File: src/rtl/hex_display_pkg.sv
// Shared types and helpers for the binary-to-BCD / seven-segment display path.
// Latency: n/a (declarations only).
// Backpressure: n/a.
package hex_display_pkg;

   typedef enum logic [1:0] {IDLE, SHIFT, DONE} state_t;

   localparam int BCD_W      = 4;
   localparam int MAX_DIGITS = 16;
   localparam int MASK_IN_W  = BCD_W * MAX_DIGITS;

   // True when DIGITS decimal digits can hold every IN_W-bit unsigned value.
   function automatic bit digits_fit(input int in_w, input int n_digits);
      logic [127:0] dec_range;
      logic [127:0] bin_max;
      dec_range = 128'd1;
      for (int i = 0; i < n_digits; i++) dec_range = dec_range * 128'd10;
      bin_max = (128'd1 << in_w) - 128'd1;
      return dec_range > bin_max;
   endfunction

   // Leading-zero flag for digit idx: set when idx and every more-significant
   // digit are zero. The ones digit is never blanked so a zero still shows.
   function automatic logic blank_digit(input logic [MASK_IN_W-1:0] bcd, input int idx);
      logic z;
      z = (idx != 0);
      for (int i = 0; i < MAX_DIGITS; i++) begin
         if (i >= idx && bcd[i*BCD_W +: BCD_W] != '0) z = 1'b0;
      end
      return z;
   endfunction

endpackage

File: src/rtl/bcd_add3.sv
// Double-dabble nibble correction: adds 3 to a BCD digit that is 5 or more.
// Latency: combinational.
// Backpressure: none.
module bcd_add3
   import hex_display_pkg::*;
(
   input  logic [BCD_W-1:0] nib,
   output logic [BCD_W-1:0] adj
);

   // Corrected digit; valid inputs are 0-9 so the result never wraps.
   always_comb begin
      adj = nib;
      if (nib >= 4'd5) adj = nib + 4'd3;
   end

endmodule

File: src/rtl/bin_to_bcd_seq.sv
// Sequential binary-to-BCD converter (shift-and-add-3, one bit per clock) with leading-zero blank mask.
// Latency: done and digits/blank appear IN_W edges after the accepting edge; one conversion per IN_W+1 cycles.
// Backpressure: start is dropped while converting; a start held through the done cycle chains the next conversion.
module bin_to_bcd_seq
   import hex_display_pkg::*;
#(
   parameter int IN_W   = 16,
   parameter int DIGITS = 5
) (
   input  logic                    clk,
   input  logic                    reset,
   input  logic                    start,
   input  logic [IN_W-1:0]         bin_in,
   output logic                    busy,
   output logic                    done,
   output logic [BCD_W*DIGITS-1:0] digits,
   output logic [DIGITS-1:0]       blank
);

   localparam int BCD_TOT = BCD_W * DIGITS;
   localparam int CNT_W   = $clog2(IN_W + 1);
   localparam logic [DIGITS-1:0] BLANK_RST = ~DIGITS'(1);

   if (!digits_fit(IN_W, DIGITS)) begin : g_bad_digits
      $error("bin_to_bcd_seq: DIGITS too small for IN_W");
   end
   if (DIGITS > MAX_DIGITS || IN_W < 2) begin : g_bad_size
      $error("bin_to_bcd_seq: unsupported IN_W/DIGITS");
   end

   state_t               state, state_nxt;
   logic [IN_W-1:0]      sh_bin;
   logic [BCD_TOT-1:0]   bcd;
   logic [BCD_TOT-1:0]   bcd_adj;
   logic [BCD_TOT-1:0]   bcd_shift;
   logic [CNT_W-1:0]     cnt;
   logic [MASK_IN_W-1:0] bcd_ext;
   logic [DIGITS-1:0]    blank_nxt;
   logic                 load;
   logic                 last;

   for (genvar g = 0; g < DIGITS; g++) begin : g_add3
      bcd_add3 u_add3 (
         .nib (bcd[g*BCD_W +: BCD_W]),
         .adj (bcd_adj[g*BCD_W +: BCD_W])
      );
   end

   // Accept a start in IDLE, or in DONE so a held start runs back-to-back.
   always_comb begin
      load      = start && (state == IDLE || state == DONE);
      last      = (state == SHIFT) && (cnt == CNT_W'(1));
      bcd_shift = BCD_TOT'({bcd_adj, sh_bin[IN_W-1]});
      bcd_ext   = MASK_IN_W'(bcd_shift);
      blank_nxt = '0;
      for (int i = 0; i < DIGITS; i++) blank_nxt[i] = blank_digit(bcd_ext, i);
   end

   // Next-state logic.
   always_comb begin
      state_nxt = state;
      case (state)
         IDLE:    if (start) state_nxt = SHIFT;
         SHIFT:   if (last) state_nxt = DONE;
         DONE:    state_nxt = start ? SHIFT : IDLE;
         default: state_nxt = IDLE;
      endcase
   end

   // State register.
   always_ff @(posedge clk or posedge reset) begin
      if (reset) state <= IDLE;
      else       state <= state_nxt;
   end

   // Conversion datapath: load operands, then correct-and-shift once per cycle.
   always_ff @(posedge clk or posedge reset) begin
      if (reset) begin
         sh_bin <= '0;
         bcd    <= '0;
         cnt    <= '0;
      end else if (load) begin
         sh_bin <= bin_in;
         bcd    <= '0;
         cnt    <= CNT_W'(IN_W);
      end else if (state == SHIFT) begin
         sh_bin <= sh_bin << 1;
         bcd    <= bcd_shift;
         cnt    <= cnt - CNT_W'(1);
      end
   end

   // Registered outputs; results are captured on the final shift so they are valid with done.
   always_ff @(posedge clk or posedge reset) begin
      if (reset) begin
         busy   <= 1'b0;
         done   <= 1'b0;
         digits <= '0;
         blank  <= BLANK_RST;
      end else begin
         busy <= (state_nxt != IDLE);
         done <= last;
         if (last) begin
            digits <= bcd_shift;
            blank  <= blank_nxt;
         end
      end
   end

endmodule

File: config.mk
export PLATFORM = asap7
export DESIGN_NAME = bin_to_bcd_seq
export DESIGN_NICKNAME = d
export VERILOG_FILES = /design/src/rtl/hex_display_pkg.sv /design/src/rtl/bcd_add3.sv /design/src/rtl/bin_to_bcd_seq.sv
export SDC_FILE = /design/constraint.sdc
export NUM_CORES = 1
export LEC_CHECK = 0
export BUFFER_PORTS_ARGS = -buffer_cell BUFx2_ASAP7_75t_R
export CAP_MARGIN = 20
export CORE_MARGIN = 1
export CORE_UTILIZATION = 53
export CORNER = TC
export DETAILED_ROUTE_END_ITERATION = 7
export GPL_TIMING_DRIVEN = 0
export PLACE_DENSITY = 0.74
export SLEW_MARGIN = 20
export SYNTH_ARGS = -nofsm -noshare
export SYNTH_HDL_FRONTEND = slang
export SYNTH_SLANG_ARGS = --single-unit
File: constraint.sdc
# times in ps, capacitances in fF
create_clock -name clk -period 280 [get_ports clk]
set_input_delay 14 -clock clk [delete_from_list [all_inputs] [get_ports clk]]
set_output_delay 14 -clock clk [all_outputs]
set_load 0.5 [all_outputs]
## After elaboration in Yosys (flattened, before gate mapping)

Cells that the tools add are included.

| word-level totals | value |
|---|---|
| bits in registers | 69 |
| output and inout bits | 27 |
| word-level logic and storage cells | 57 |

| operators by class | value |
|---|---|
| add/sub/neg operators | 6 |
| reduce and logical (&&, ||, !) cells | 10 |
| muxes and demuxes | 25 |
| magnitude comparators | 5 |
| eq/ne operators | 3 |

Operator list:

| operator | count |
|---|---|
| 20-bit two-way mux | 2 |
| 16-bit two-way mux | 2 |
| 4-bit by 3-bit greater-or-equal comparator with 1-bit output, second input constant | 5 |
| 4-bit by 2-bit adder with 4-bit output, second input constant | 4 |
| 4-bit two-way mux | 4 |
| 4-bit nonzero test | 4 |
| 1-bit two-way mux | 11 |
| 5-bit two-way mux | 2 |
| 2-bit case mux with 3 select lines | 1 |
| 5-bit by 1-bit == test with 1-bit output, second input constant | 1 |
| 5-bit by 1-bit subtractor with 5-bit output, second input constant | 1 |
| 2-bit two-way mux | 2 |
| 2-bit nonzero test | 2 |
| 3-bit by 2-bit adder with 3-bit output, second input constant | 1 |
| 3-bit two-way mux | 1 |
| 2-bit by 1-bit == test with 1-bit output, second input constant | 1 |
| 2-bit == test, second input constant | 1 |
| 1-bit logical AND | 2 |
| 2-bit zero test | 1 |
| 1-bit logical OR | 1 |

## Longest topological paths before layout

Gate-level depths: netlist (run 1).

| logic depth | value |
|---|---|
| depth after elaboration | 7 |
| mapped depth | 8 |
| depth with buffers taken out | 6 |

## Cells and area by module

From an unflattened synthesis (run 1), not the netlist that was laid out.

| second synthesis, totals | value |
|---|---|
| cell total of the unflattened synthesis | 351 |
| area, all modules | 50.141 µm² |

By module, submodules not included:

| module | instances | sequential area each (µm²) | cells each | area an instance (µm²) |
|---|---|---|---|---|
| bin_to_bcd_seq | 1 | 25.777 | 286 | 43.725 |
| bcd_add3 | 5 | 0.000 | 13 | 1.283 |

## Worst setup path after synthesis (run 1)

No wires, ideal clock.

| timing path | value |
|---|---|
| path kind | reg2reg |
| from | register cnt[2] |
| to | register blank[2] |
| required time | 259.2 ps |
| stages on the path, launching flop included | 8 |
| period minus slack after synthesis | 256.4 ps |
| data arrival time | 235.6 ps |
| library setup time | 20.8 ps |
| path slack | 23.6 ps |
| path buffers | 1 |
| cell sequence | DFFASRHQNx1 AND4x1 NAND2x1 OR2x2 BUFx6f INVx6 AND4x2 AO32x2 |

| on the way | value |
|---|---|
| word-level cells in the longest chain between the ends | 2 |

Ends and longest elaborated chain:

| item | RTL line | text |
|---|---|---|
| start: declaration | bin_to_bcd_seq.sv:36 | `logic [CNT_W-1:0] cnt;` |
| start signal: assignment | bin_to_bcd_seq.sv:85 | `cnt <= CNT_W'(IN_W);` |
| start signal: assignment | bin_to_bcd_seq.sv:89 | `cnt <= cnt - CNT_W'(1);` |
| 5-bit by 1-bit == test with 1-bit output | bin_to_bcd_seq.sv:52 | `last = (state == SHIFT) && (cnt == CNT_W'(1));` |
| 1-bit logical AND | bin_to_bcd_seq.sv:52 |  |
| end signal: assignment | bin_to_bcd_seq.sv:105 | `blank <= blank_nxt;` |
| end: declaration | bin_to_bcd_seq.sv:17 | `output logic [DIGITS-1:0] blank` |

Every way passes these cells.
A chain may end at the register's enable or synchronous reset.

## Worst setup path in the final report (run 1)

| timing path | value |
|---|---|
| from | register cnt[3] |
| to | register blank[2] |

The elaborated chain is that of the path after synthesis.

==> impl_metrics.env, run 1 <==
export IMPL_status="finished clean"
export IMPL_synth_largest_area_cell="DFFASRHQNx1_ASAP7_75t_R"
export IMPL_synth_cell_types=35
export IMPL_count_of_input_and_output_buffers=44
export IMPL_drt_pass1_iter_count=6
export IMPL_placedInstanceArea_um2=59.4
export IMPL_row_count=35
export IMPL_fraction_of_synthesis_flops_using_an_asynchronous_set_or_reset_pin_pct=100
export IMPL_die_height_um=11.8
export IMPL_slew_limit_headroom_pct=68.6
export IMPL_power_internal_mw=0.925
export IMPL_diodes=0
export IMPL_die_area_um2=139
export IMPL_final_fill_count=477
export IMPL_tritoncts_clock_tree="built"
export IMPL_post_route_period_util_pct=97.9
export IMPL_critical_path_cell_chain="AND4x1 > NAND2x1 > OR2x2 > BUFx6f > INVx6 > AND4x2 > AO32x2"
export IMPL_post_route_util_pct=70.1
export IMPL_worstMarginPinSlew_ps=101
export IMPL_route_vias_total=3874
export IMPL_synth_most_common_cell="DFFASRHQNx1_ASAP7_75t_R"
export IMPL_unrepaired_setup_endpoints_after_global_routing="false"
export IMPL_gr_total_overflow=0
export IMPL_final_setup_tns_ps=0
export IMPL_grt_start_max_net_pins=37
export IMPL_die_width_um=11.8
export IMPL_global_route_usage_total_pct=9.21
export IMPL_hold_violations=0
export IMPL_final_antenna_net_count=0
export IMPL_largest_driver_fanout_on_the_critical_path=10
export IMPL_crit_path_top_delay_cell="DFFASRHQNx1_ASAP7_75t_R"
export IMPL_clock_tree_buffer_depth=2
export IMPL_cp_data_required_time_ps=325
export IMPL_routed_wire_length_per_instance_um=1.71
export IMPL_area_growth_syn_to_layout_pct=26.7
export IMPL_grt_pass1_wl_um=1650
export IMPL_viasPerCell=6.57
export IMPL_grt_pass1_vias=3637
export IMPL_netlist_area_um2=50.8
export IMPL_nets=534
export IMPL_drcViolationCount=0
export IMPL_detailroute_wirelength_m3_um=536
export IMPL_floorplan_core_area_um2=91.9
export IMPL_wl_m2_um=326
export IMPL_synth_top_cells_by_count="68 x DFFASRHQNx1_ASAP7_75t_R, 58 x INVx1_ASAP7_75t_R, 37 x AO21x1_ASAP7_75t_R"
export IMPL_post_synth_main_area_contributors="DFFASRHQNx1_ASAP7_75t_R 51%, AO21x1_ASAP7_75t_R 6.4%, INVx1_ASAP7_75t_R 5.0%"
export IMPL_critical_path_arrival_ps=319
export IMPL_clock_fmax_mhz=3650
export IMPL_min_path_type="primary input to flop"
export IMPL_timing_critical_path_to_type="flop"
export IMPL_finalSetupViolations=0
export IMPL_p_sw_share_pct=38.8
export IMPL_power_clock_fraction_pct=12.7
export IMPL_drt_initial_drc_count=89
export IMPL_reg_clk_slew_reported_paths_ps=33
export IMPL_instances_no_fill=590
export IMPL_synth_top_area_share_pct=50.7
export IMPL_synth_seq_area_share_pct=50.7
export IMPL_detailed_placement_hpwl_um=692
export IMPL_synth_top_flop_cell="DFFASRHQNx1_ASAP7_75t_R"
export IMPL_clock_skew_ps=7.12
export IMPL_worst_setup_path_type="flop to flop"
export IMPL_seqPwrFrac_pct=34.4
export IMPL_placedCellCount=529
export IMPL_clk_insertion_delay_late_ps=65
export IMPL_synthesis_yosys_warnings=1
export IMPL_finalWirelength_um=1010
export IMPL_cap_violations=0
export IMPL_cp_start_kind="flop"
export IMPL_comb_power_share_pct=52.9
export IMPL_clock_root_buffer="BUFx2_ASAP7_75t_R"
export IMPL_routabilityCongestion=0.595
export IMPL_syn_mean_instance_area_um2=0.147
export IMPL_clkSinkCount=68
export IMPL_vdd_ir_drop_worst_mv=6.74
export IMPL_share_of_post_route_cells_with_drive_strength_above_1_pct=35.0
export IMPL_cts_max_level=3
export IMPL_initial_standard_cell_utilization_of_the_core_pct=55.3
export IMPL_power_density_nw_per_um2=23500
export IMPL_syn_instance_count=347
export IMPL_routed_wl_m4_um=112
export IMPL_synth_ff_latch_count=68
export IMPL_final_min_clock_period_ps=274
export IMPL_report_final_slew_viol_count=0
export IMPL_power_leakage_nw=42.5
export IMPL_stdcell_area_um2=64.4
export IMPL_cts_inserted_buffers=9
export IMPL_switchingPower_mw=0.588
export IMPL_design_portCount=46
export IMPL_critical_path_max_stage_delay_ps=68
==> final cells by class <==
cell class	instances	area [um2]	area share, %
Timing Repair Buffer	90	6.91	10.7
Inverter	60	2.76	4.28
Multi-Input combinational cell	190	20.1	31.2
Tie cell	69	3.02	4.69
Tap cell	70	2.04	3.17
Clock buffer	14	1.46	2.26
Clock inverter	2	0.175	0.272
Sequential cell	68	25.8	40.0
Buffer	27	2.17	3.37
==> critical path, delay by kind of cell, from the launching register on <==
| kind | cells | cell delay [ps] |
|---|---|---|
| buf+inv | 2 | 39 |
| flops | 1 | 68 |
| compound gates | 1 | 31 |
| simple gates | 4 | 115 |
==> flip-flops by register name, indices dropped and copies added (netlist names) <==
| name | cells |
|---|---|
| bcd | 20 |
| cnt | 5 |
| sh_bin | 16 |
| digits | 20 |
| busy | 1 |
| state | 1 |
| done | 1 |
| blank | 4 |
==> worst paths after layout <==
check / from / to / slack [ps] / cells past startpoint
setup / recovery: cnt[3] / blank[2] / 6 / 7
hold / removal: bin_in[15] / sh_bin[15] / 5 / 4
setup reg to reg: cnt[3] / blank[2] / 6 / 7
hold reg to reg: digits[11] / digits[11] / 56 / 1
max in group asynchronous: reset / blank[2] / 168 / 6
min in group asynchronous: reset / bcd[0] / 14 / 5
==> metal layers <==
| layer | GRT usage [%] | share of wire, % |
|---|---|---|
| M5 | 2.47 | 3.2 |
| M4 | 2.85 | 11 |
| M2 | 20.0 | 32 |
| M3 | 19.7 | 53 |
| M7 | 0 | 0 |
| M6 | 0 | 0 |
==> power groups by stage <==
stage | sequential, mW | clock, mW | combinational, mW
3_5_place_dp | 0.534 | 0 | 0.761
2_1_floorplan | 0.524 | 0 | 0.634
3_3_place_gp | 0.531 | 0 | 0.750
5_1_grt | 0.528 | 0.202 | 0.839
6_report | 0.521 | 0.193 | 0.800
4_1_cts | 0.522 | 0.193 | 0.784
==> placed cells by master, fill, tap and decap left out, types with 2 or more instances in the layout <==
master	instances
AND2x2_ASAP7_75t_R	7
AND3x1_ASAP7_75t_R	8
AND4x1_ASAP7_75t_R	4
AND5x1_ASAP7_75t_R	2
AO21x1_ASAP7_75t_R	37
AO32x1_ASAP7_75t_R	20
AO32x2_ASAP7_75t_R	2
AOI21x1_ASAP7_75t_R	14
BUFx2_ASAP7_75t_R	113
BUFx3_ASAP7_75t_R	10
BUFx4f_ASAP7_75t_R	2
BUFx8_ASAP7_75t_R	3
DFFASRHQNx1_ASAP7_75t_R	68
INVx1_ASAP7_75t_R	56
INVx2_ASAP7_75t_R	2
INVx4_ASAP7_75t_R	2
NAND2x1_ASAP7_75t_R	18
NOR2x1_ASAP7_75t_R	14
NOR3x1_ASAP7_75t_R	2
OA211x2_ASAP7_75t_R	5
OA21x2_ASAP7_75t_R	16
OAI21x1_ASAP7_75t_R	3
OAI22x1_ASAP7_75t_R	14
OR2x2_ASAP7_75t_R	6
OR3x1_ASAP7_75t_R	6
TIEHIx1_ASAP7_75t_R	68
XNOR2x2_ASAP7_75t_R	5
==> stage by stage <==
| step | total power [mW] | hold WS (ps) | worst slack, ps |
|---|---|---|---|
| after CTS | 1.50 | 2.99 | 3.71 |
| final | 1.51 | 4.90 | 5.80 |
| after global routing | 1.57 | 0.962 | 0.482 |
| after floorplan | 1.16 | 24.9 | 0.532 |
| after detailed placement | 1.29 | 39.3 | 2.09 |
| after global placement | 1.28 | 42.7 | -83.0 |
==> logic make-up (layout without fill, tap and decap cells) <==
family / count (synthesis) / after routing / synth area share [%]
AO/OA/AOI/OAI: 115 / 115 / 25.1
XOR/XNOR: 5 / 5 / 1.58
buffers and inverters: 87 / 193 / 9.61
flip-flops: 68 / 68 / 50.7
other: 2 / 69 / 0.172
AND/OR/NAND/NOR: 70 / 70 / 12.9
==> repair_timing <==
action,CTS,global route
pin swaps,0,1
setup buffers,3,4
gates resized for setup,0,1
endpoints found under the hold margin,48,0
hold buffers,38,0
cloned,0,0
setup endpoints to repair,6,14
Power figures use the tool's default switching activity.
==> run 2, diff against run 1 <==
Settings changed: REMOVE_ABC_BUFFERS from default to 1, SLEW_MARGIN 20 to default.
==> impl_metrics.env, run 2 (same netlist as run 1, synthesis figures left out) <==
export IMPL_status="finished clean"
export IMPL_final_min_clock_period_ps=264
export IMPL_unrepaired_setup_endpoints_after_global_routing="false"
export IMPL_finalSetupViolations=0
export IMPL_post_route_period_util_pct=94.2
export IMPL_tritoncts_clock_tree="built"
export IMPL_area_sequential_um2=25.8
export IMPL_clock_tree_buffer_depth=2
export IMPL_count_of_input_and_output_buffers=44
export IMPL_final_antenna_net_count=0
export IMPL_grt_pass1_vias=3551
export IMPL_clk_insertion_delay_late_ps=63
export IMPL_slew_limit_headroom_pct=72.6
export IMPL_clock_skew_ps=5.67
export IMPL_grt_start_max_net_pins=26
export IMPL_cap_violations=0
export IMPL_reg_clk_slew_reported_paths_ps=32
export IMPL_routed_wire_length_per_instance_um=1.69
export IMPL_clkSinkCount=68
export IMPL_grt_pass1_wl_um=1630
export IMPL_cp_data_required_time_ps=326
export IMPL_die_area_um2=139
export IMPL_cts_max_level=3
export IMPL_cp_start_kind="flop"
export IMPL_largest_registers="bcd (20), digits (20), sh_bin (16)"
export IMPL_gr_total_overflow=0
export IMPL_report_final_slew_viol_count=0
export IMPL_die_width_um=11.8
export IMPL_pwr_total_mw=1.48
export IMPL_share_of_post_route_cells_with_drive_strength_above_1_pct=33.4
export IMPL_drt_pass1_iter_count=6
export IMPL_nets=523
export IMPL_largest_driver_fanout_on_the_critical_path=19
export IMPL_vdd_ir_drop_worst_mv=5.94
export IMPL_route_vias_total=3759
export IMPL_clock_root_buffer="BUFx2_ASAP7_75t_R"
export IMPL_die_height_um=11.8
export IMPL_cts_inserted_buffers=9
export IMPL_clock_fmax_mhz=3790
export IMPL_design_portCount=46
export IMPL_row_count=35
export IMPL_initial_standard_cell_utilization_of_the_core_pct=55.3
export IMPL_layout_commonest_cell="BUFx2_ASAP7_75t_R"
export IMPL_detailed_placement_hpwl_um=587
export IMPL_global_route_usage_total_pct=9.14
export IMPL_worst_setup_path_type="flop to flop"
export IMPL_finalWirelength_um=980
export IMPL_drt_initial_drc_count=103
export IMPL_area_growth_syn_to_layout_pct=25.9
export IMPL_final_setup_tns_ps=0
export IMPL_routabilityCongestion=0.535
export IMPL_layout_cells_most_common_list="97 x BUFx2_ASAP7_75t_R, 68 x DFFASRHQNx1_ASAP7_75t_R, 68 x TIEHIx1_ASAP7_75t_R"
export IMPL_drcViolationCount=0
export IMPL_diodes=0
export IMPL_multi_input_area_um2=20.4
export IMPL_worstMarginPinSlew_ps=87.7
export IMPL_final_fill_count=490
export IMPL_min_path_type="primary input to flop"
export IMPL_hold_violations=0
export IMPL_power_leakage_nw=42.5
export IMPL_power_density_nw_per_um2=23200
export IMPL_timing_critical_path_to_type="flop"
export IMPL_critical_path_arrival_ps=309
export IMPL_viasPerCell=6.49
export IMPL_floorplan_core_area_um2=91.9
## run 2: worst max-delay path, stage by stage (launching register included)
cell                     delay, ps
DFFASRHQNx1_ASAP7_75t_R         69
AND4x1_ASAP7_75t_R              37
NAND2x1_ASAP7_75t_R             14
OR2x6_ASAP7_75t_R               34
INVx11_ASAP7_75t_R              15
AND4x2_ASAP7_75t_R              43
AO32x2_ASAP7_75t_R              30
## run 2: power by group
| group | switching, mW | total (mW) | internal (mW) |
|---|---|---|---|
| logic | 0.370 | 0.739 | 0.369 |
| clock network | 0.0957 | 0.183 | 0.0875 |
| registers | 0.110 | 0.562 | 0.451 |
## run 2: final timing paths
path | from | depth (start not counted) | to | slack [ps]
min reg2reg | digits[15] | 1 | digits[15] | 57
min in group asynchronous | reset | 6 | bcd[9] | 17
max reg2reg | cnt[1] | 6 | blank[2] | 16
max | cnt[1] | 6 | blank[2] | 16
min | bin_in[0] | 4 | sh_bin[0] | 7
max in group asynchronous | reset | 8 | blank[3] | 159
## run 2: what timing repair did
item,in CTS,in global routing
cloned,3,0
gates resized for setup,8,2
pin swaps,1,1
setup buffers,12,5
hold endpoints to repair,35,2
hold buffers,38,2
setup endpoints to repair,64,5
## run 2: cell type report
type                    count  area share (%)
flip-flops and latches     68            40.3
repair inverters            2           0.228
clock buffers              16            2.39
multi-input cells         191            31.8
inverters                  60            4.49
repair buffers            103            12.9
well taps                  70            3.19
tie cells                  69            4.71
## run 2: metrics by stage
step	utilization [%]	std cells	area, um2	worst slack [ps]	hold WS [ps]
floorplan	-	387	51.6	-94.8	24.9
global placement	61.9	501	56.8	-169	42.6
detailed placement	62.6	503	57.5	-174	38.7
CTS	69.0	572	63.4	5.18	0.150
global route	69.7	579	64.0	10.6	2.82
finish	69.7	579	64.0	16.3	7.05
## run 2: layer usage
metal	track usage, %	routed length [um]
M7	0	0
M6	0	0
M5	3.04	26
M4	2.59	112
M3	19.3	502
M2	19.8	339
==> run 3, diff against run 2 <==
Settings changed: CORE_UTILIZATION 53 to 54, CTS_BUF_LIST from default to BUFx2_ASAP7_75t_R, PLACE_DENSITY 0.74 to 0.75.
==> impl_metrics.env, run 3 (same netlist as run 1, synthesis figures left out) <==
export IMPL_status="finished clean"
export IMPL_comb_power_share_pct=50.6
export IMPL_design_portCount=46
export IMPL_grt_start_max_net_pins=27
export IMPL_share_of_post_route_cells_with_drive_strength_above_1_pct=33.0
export IMPL_reg2regPathDepth=9
export IMPL_clk_insertion_delay_late_ps=65
export IMPL_die_height_um=11.7
export IMPL_final_min_clock_period_ps=266
export IMPL_worst_slack_ps=13.5
export IMPL_power_clock_fraction_pct=10.4
export IMPL_detailed_placement_hpwl_um=596
export IMPL_detailroute_wirelength_m3_um=492
export IMPL_global_route_usage_total_pct=9.18
export IMPL_clkSinkCount=68
export IMPL_tritoncts_clock_tree="built"
export IMPL_cts_max_level=3
export IMPL_critPathCapture="digits[0]"
export IMPL_worst_setup_path_startpoint="state[0]"
export IMPL_finalWirelength_um=975
export IMPL_grt_pass1_wl_um=1630
export IMPL_cp_start_kind="flop"
export IMPL_final_antenna_net_count=0
export IMPL_final_fill_count=467
export IMPL_stdcell_area_um2=63.4
export IMPL_clock_root_buffer="BUFx2_ASAP7_75t_R"
export IMPL_die_area_um2=137
export IMPL_switchingPower_mw=0.586
export IMPL_routed_wire_length_per_instance_um=1.69
export IMPL_min_path_type="primary input to flop"
export IMPL_hold_violations=0
export IMPL_drcViolationCount=0
export IMPL_critical_path_arrival_ps=314
export IMPL_power_density_nw_per_um2=22700
export IMPL_cap_violations=0
export IMPL_drt_pass1_iter_count=4
export IMPL_power_leakage_nw=41.4
export IMPL_viasPerCell=6.52
export IMPL_finalSetupViolations=0
export IMPL_row_count=35
export IMPL_seqPwrFrac_pct=39.1
export IMPL_layout_commonest_cell="BUFx2_ASAP7_75t_R"
export IMPL_unrepaired_setup_endpoints_after_global_routing="false"
export IMPL_area_growth_syn_to_layout_pct=24.7
export IMPL_cp_data_required_time_ps=328
export IMPL_route_vias_total=3756
export IMPL_drt_initial_drc_count=102
export IMPL_diodes=0
export IMPL_largest_registers="bcd (20), digits (20), sh_bin (16)"
export IMPL_largest_driver_fanout_on_the_critical_path=13
export IMPL_post_route_period_util_pct=95.2
export IMPL_post_route_util_pct=69.4
export IMPL_worstMarginPinSlew_ps=86.7
export IMPL_reg_clk_slew_reported_paths_ps=39
export IMPL_power_internal_mw=0.855
export IMPL_wl_m2_um=333
export IMPL_layout_cells_most_common_list="94 x BUFx2_ASAP7_75t_R, 68 x DFFASRHQNx1_ASAP7_75t_R, 68 x TIEHIx1_ASAP7_75t_R"
export IMPL_placedInstanceArea_um2=57.5
export IMPL_routed_wl_m4_um=111
export IMPL_floorplan_core_area_um2=91.3
export IMPL_routabilityCongestion=0.551
export IMPL_grt_pass1_vias=3489
export IMPL_vdd_ir_drop_worst_mv=5.68
export IMPL_nets=520
export IMPL_p_sw_share_pct=40.7
export IMPL_r2r_setup_slack_ps=14
export IMPL_count_of_input_and_output_buffers=44
export IMPL_clock_skew_ps=6.98
export IMPL_timing_critical_path_to_type="flop"
export IMPL_worst_r2r_endpoint="digits[0]"
export IMPL_report_final_slew_viol_count=0
export IMPL_slew_limit_headroom_pct=72.9
export IMPL_initial_standard_cell_utilization_of_the_core_pct=55.7
export IMPL_final_setup_tns_ps=0
export IMPL_clock_tree_buffer_depth=2
export IMPL_clock_fmax_mhz=3750
export IMPL_worst_setup_path_type="flop to flop"
export IMPL_setup_ws_pre_cts_ps=-169
export IMPL_gr_total_overflow=0
export IMPL_cts_inserted_buffers=9
export IMPL_critical_path_reg2reg_startpoint="state[0]"
export IMPL_die_width_um=11.7
-- run 3: critical path, stage by stage (launching register included) --
cell                     delay (ps)
DFFASRHQNx1_ASAP7_75t_R          66
BUFx3_ASAP7_75t_R                25
INVx4_ASAP7_75t_R                15
NAND2x2_ASAP7_75t_R              17
OR2x6_ASAP7_75t_R                34
INVx8_ASAP7_75t_R                10
BUFx6f_ASAP7_75t_R               21
BUFx3_ASAP7_75t_R                23
NAND2x1_ASAP7_75t_R              11
OA21x2_ASAP7_75t_R               24
-- run 3: layout make-up --
cell class,count,area [um2],share of cell area (%)
sequential,68,25.8,40.7
multi-input combinational,191,20.4,32.1
timing repair buffer,100,8.06,12.7
tie,69,3.02,4.76
inverter,60,2.81,4.44
tap,70,2.04,3.22
clock buffer,9,0.656,1.03
clock inverter,7,0.525,0.828
timing repair inverter,2,0.146,0.230
-- run 3: metal layers --
layer	GRT usage, %	vias to the layer above	part of all wire [%]
M6	0	0	0
M2	20.3	2048	34
M7	0	-	0
M1	-	1412	-
M5	3.50	0	3.8
M3	18.6	253	50
M4	2.79	43	11
-- run 3: through the flow --
step                      total power, mW  instances  hold slack, ps
after detailed placement             1.25        503            35.5
after global routing                 1.50        576            6.89
after global placement               1.24        501            42.5
final                                1.44        576            10.4
after CTS                            1.44        575          0.0321
after floorplan                      1.12        387            24.9
-- run 3: worst min path at each step --
stage | from | endpoint | slack (ps) | depth (start not counted)
3_3_place_gp | bin_in[15] | sh_bin[15] | 43 | 2
2_1_floorplan | start | sh_bin[0] | 25 | 1
6_report | bin_in[3] | sh_bin[3] | 10 | 5
5_1_grt | bin_in[3] | sh_bin[3] | 7 | 5
4_1_cts | reset | blank[1] | 0.03 | 5
3_5_place_dp | reset | digits[11] | 35 | 2
-- run 3: power by group through the flow --
stage	combinational [mW]	sequential [mW]	clock, mW
finish	0.729	0.563	0.150
global route	0.767	0.572	0.162
CTS	0.724	0.562	0.151
detailed placement	0.673	0.578	0
global placement	0.662	0.575	0
floorplan	0.556	0.563	0
-- run 3: repair_timing --
item,in CTS,in global routing
hold buffers,40,1
endpoints found under the setup margin,64,12
gates cloned,3,0
hold endpoints to repair,33,2
pin swaps,1,0
setup buffers,13,0
gates resized for setup,6,2
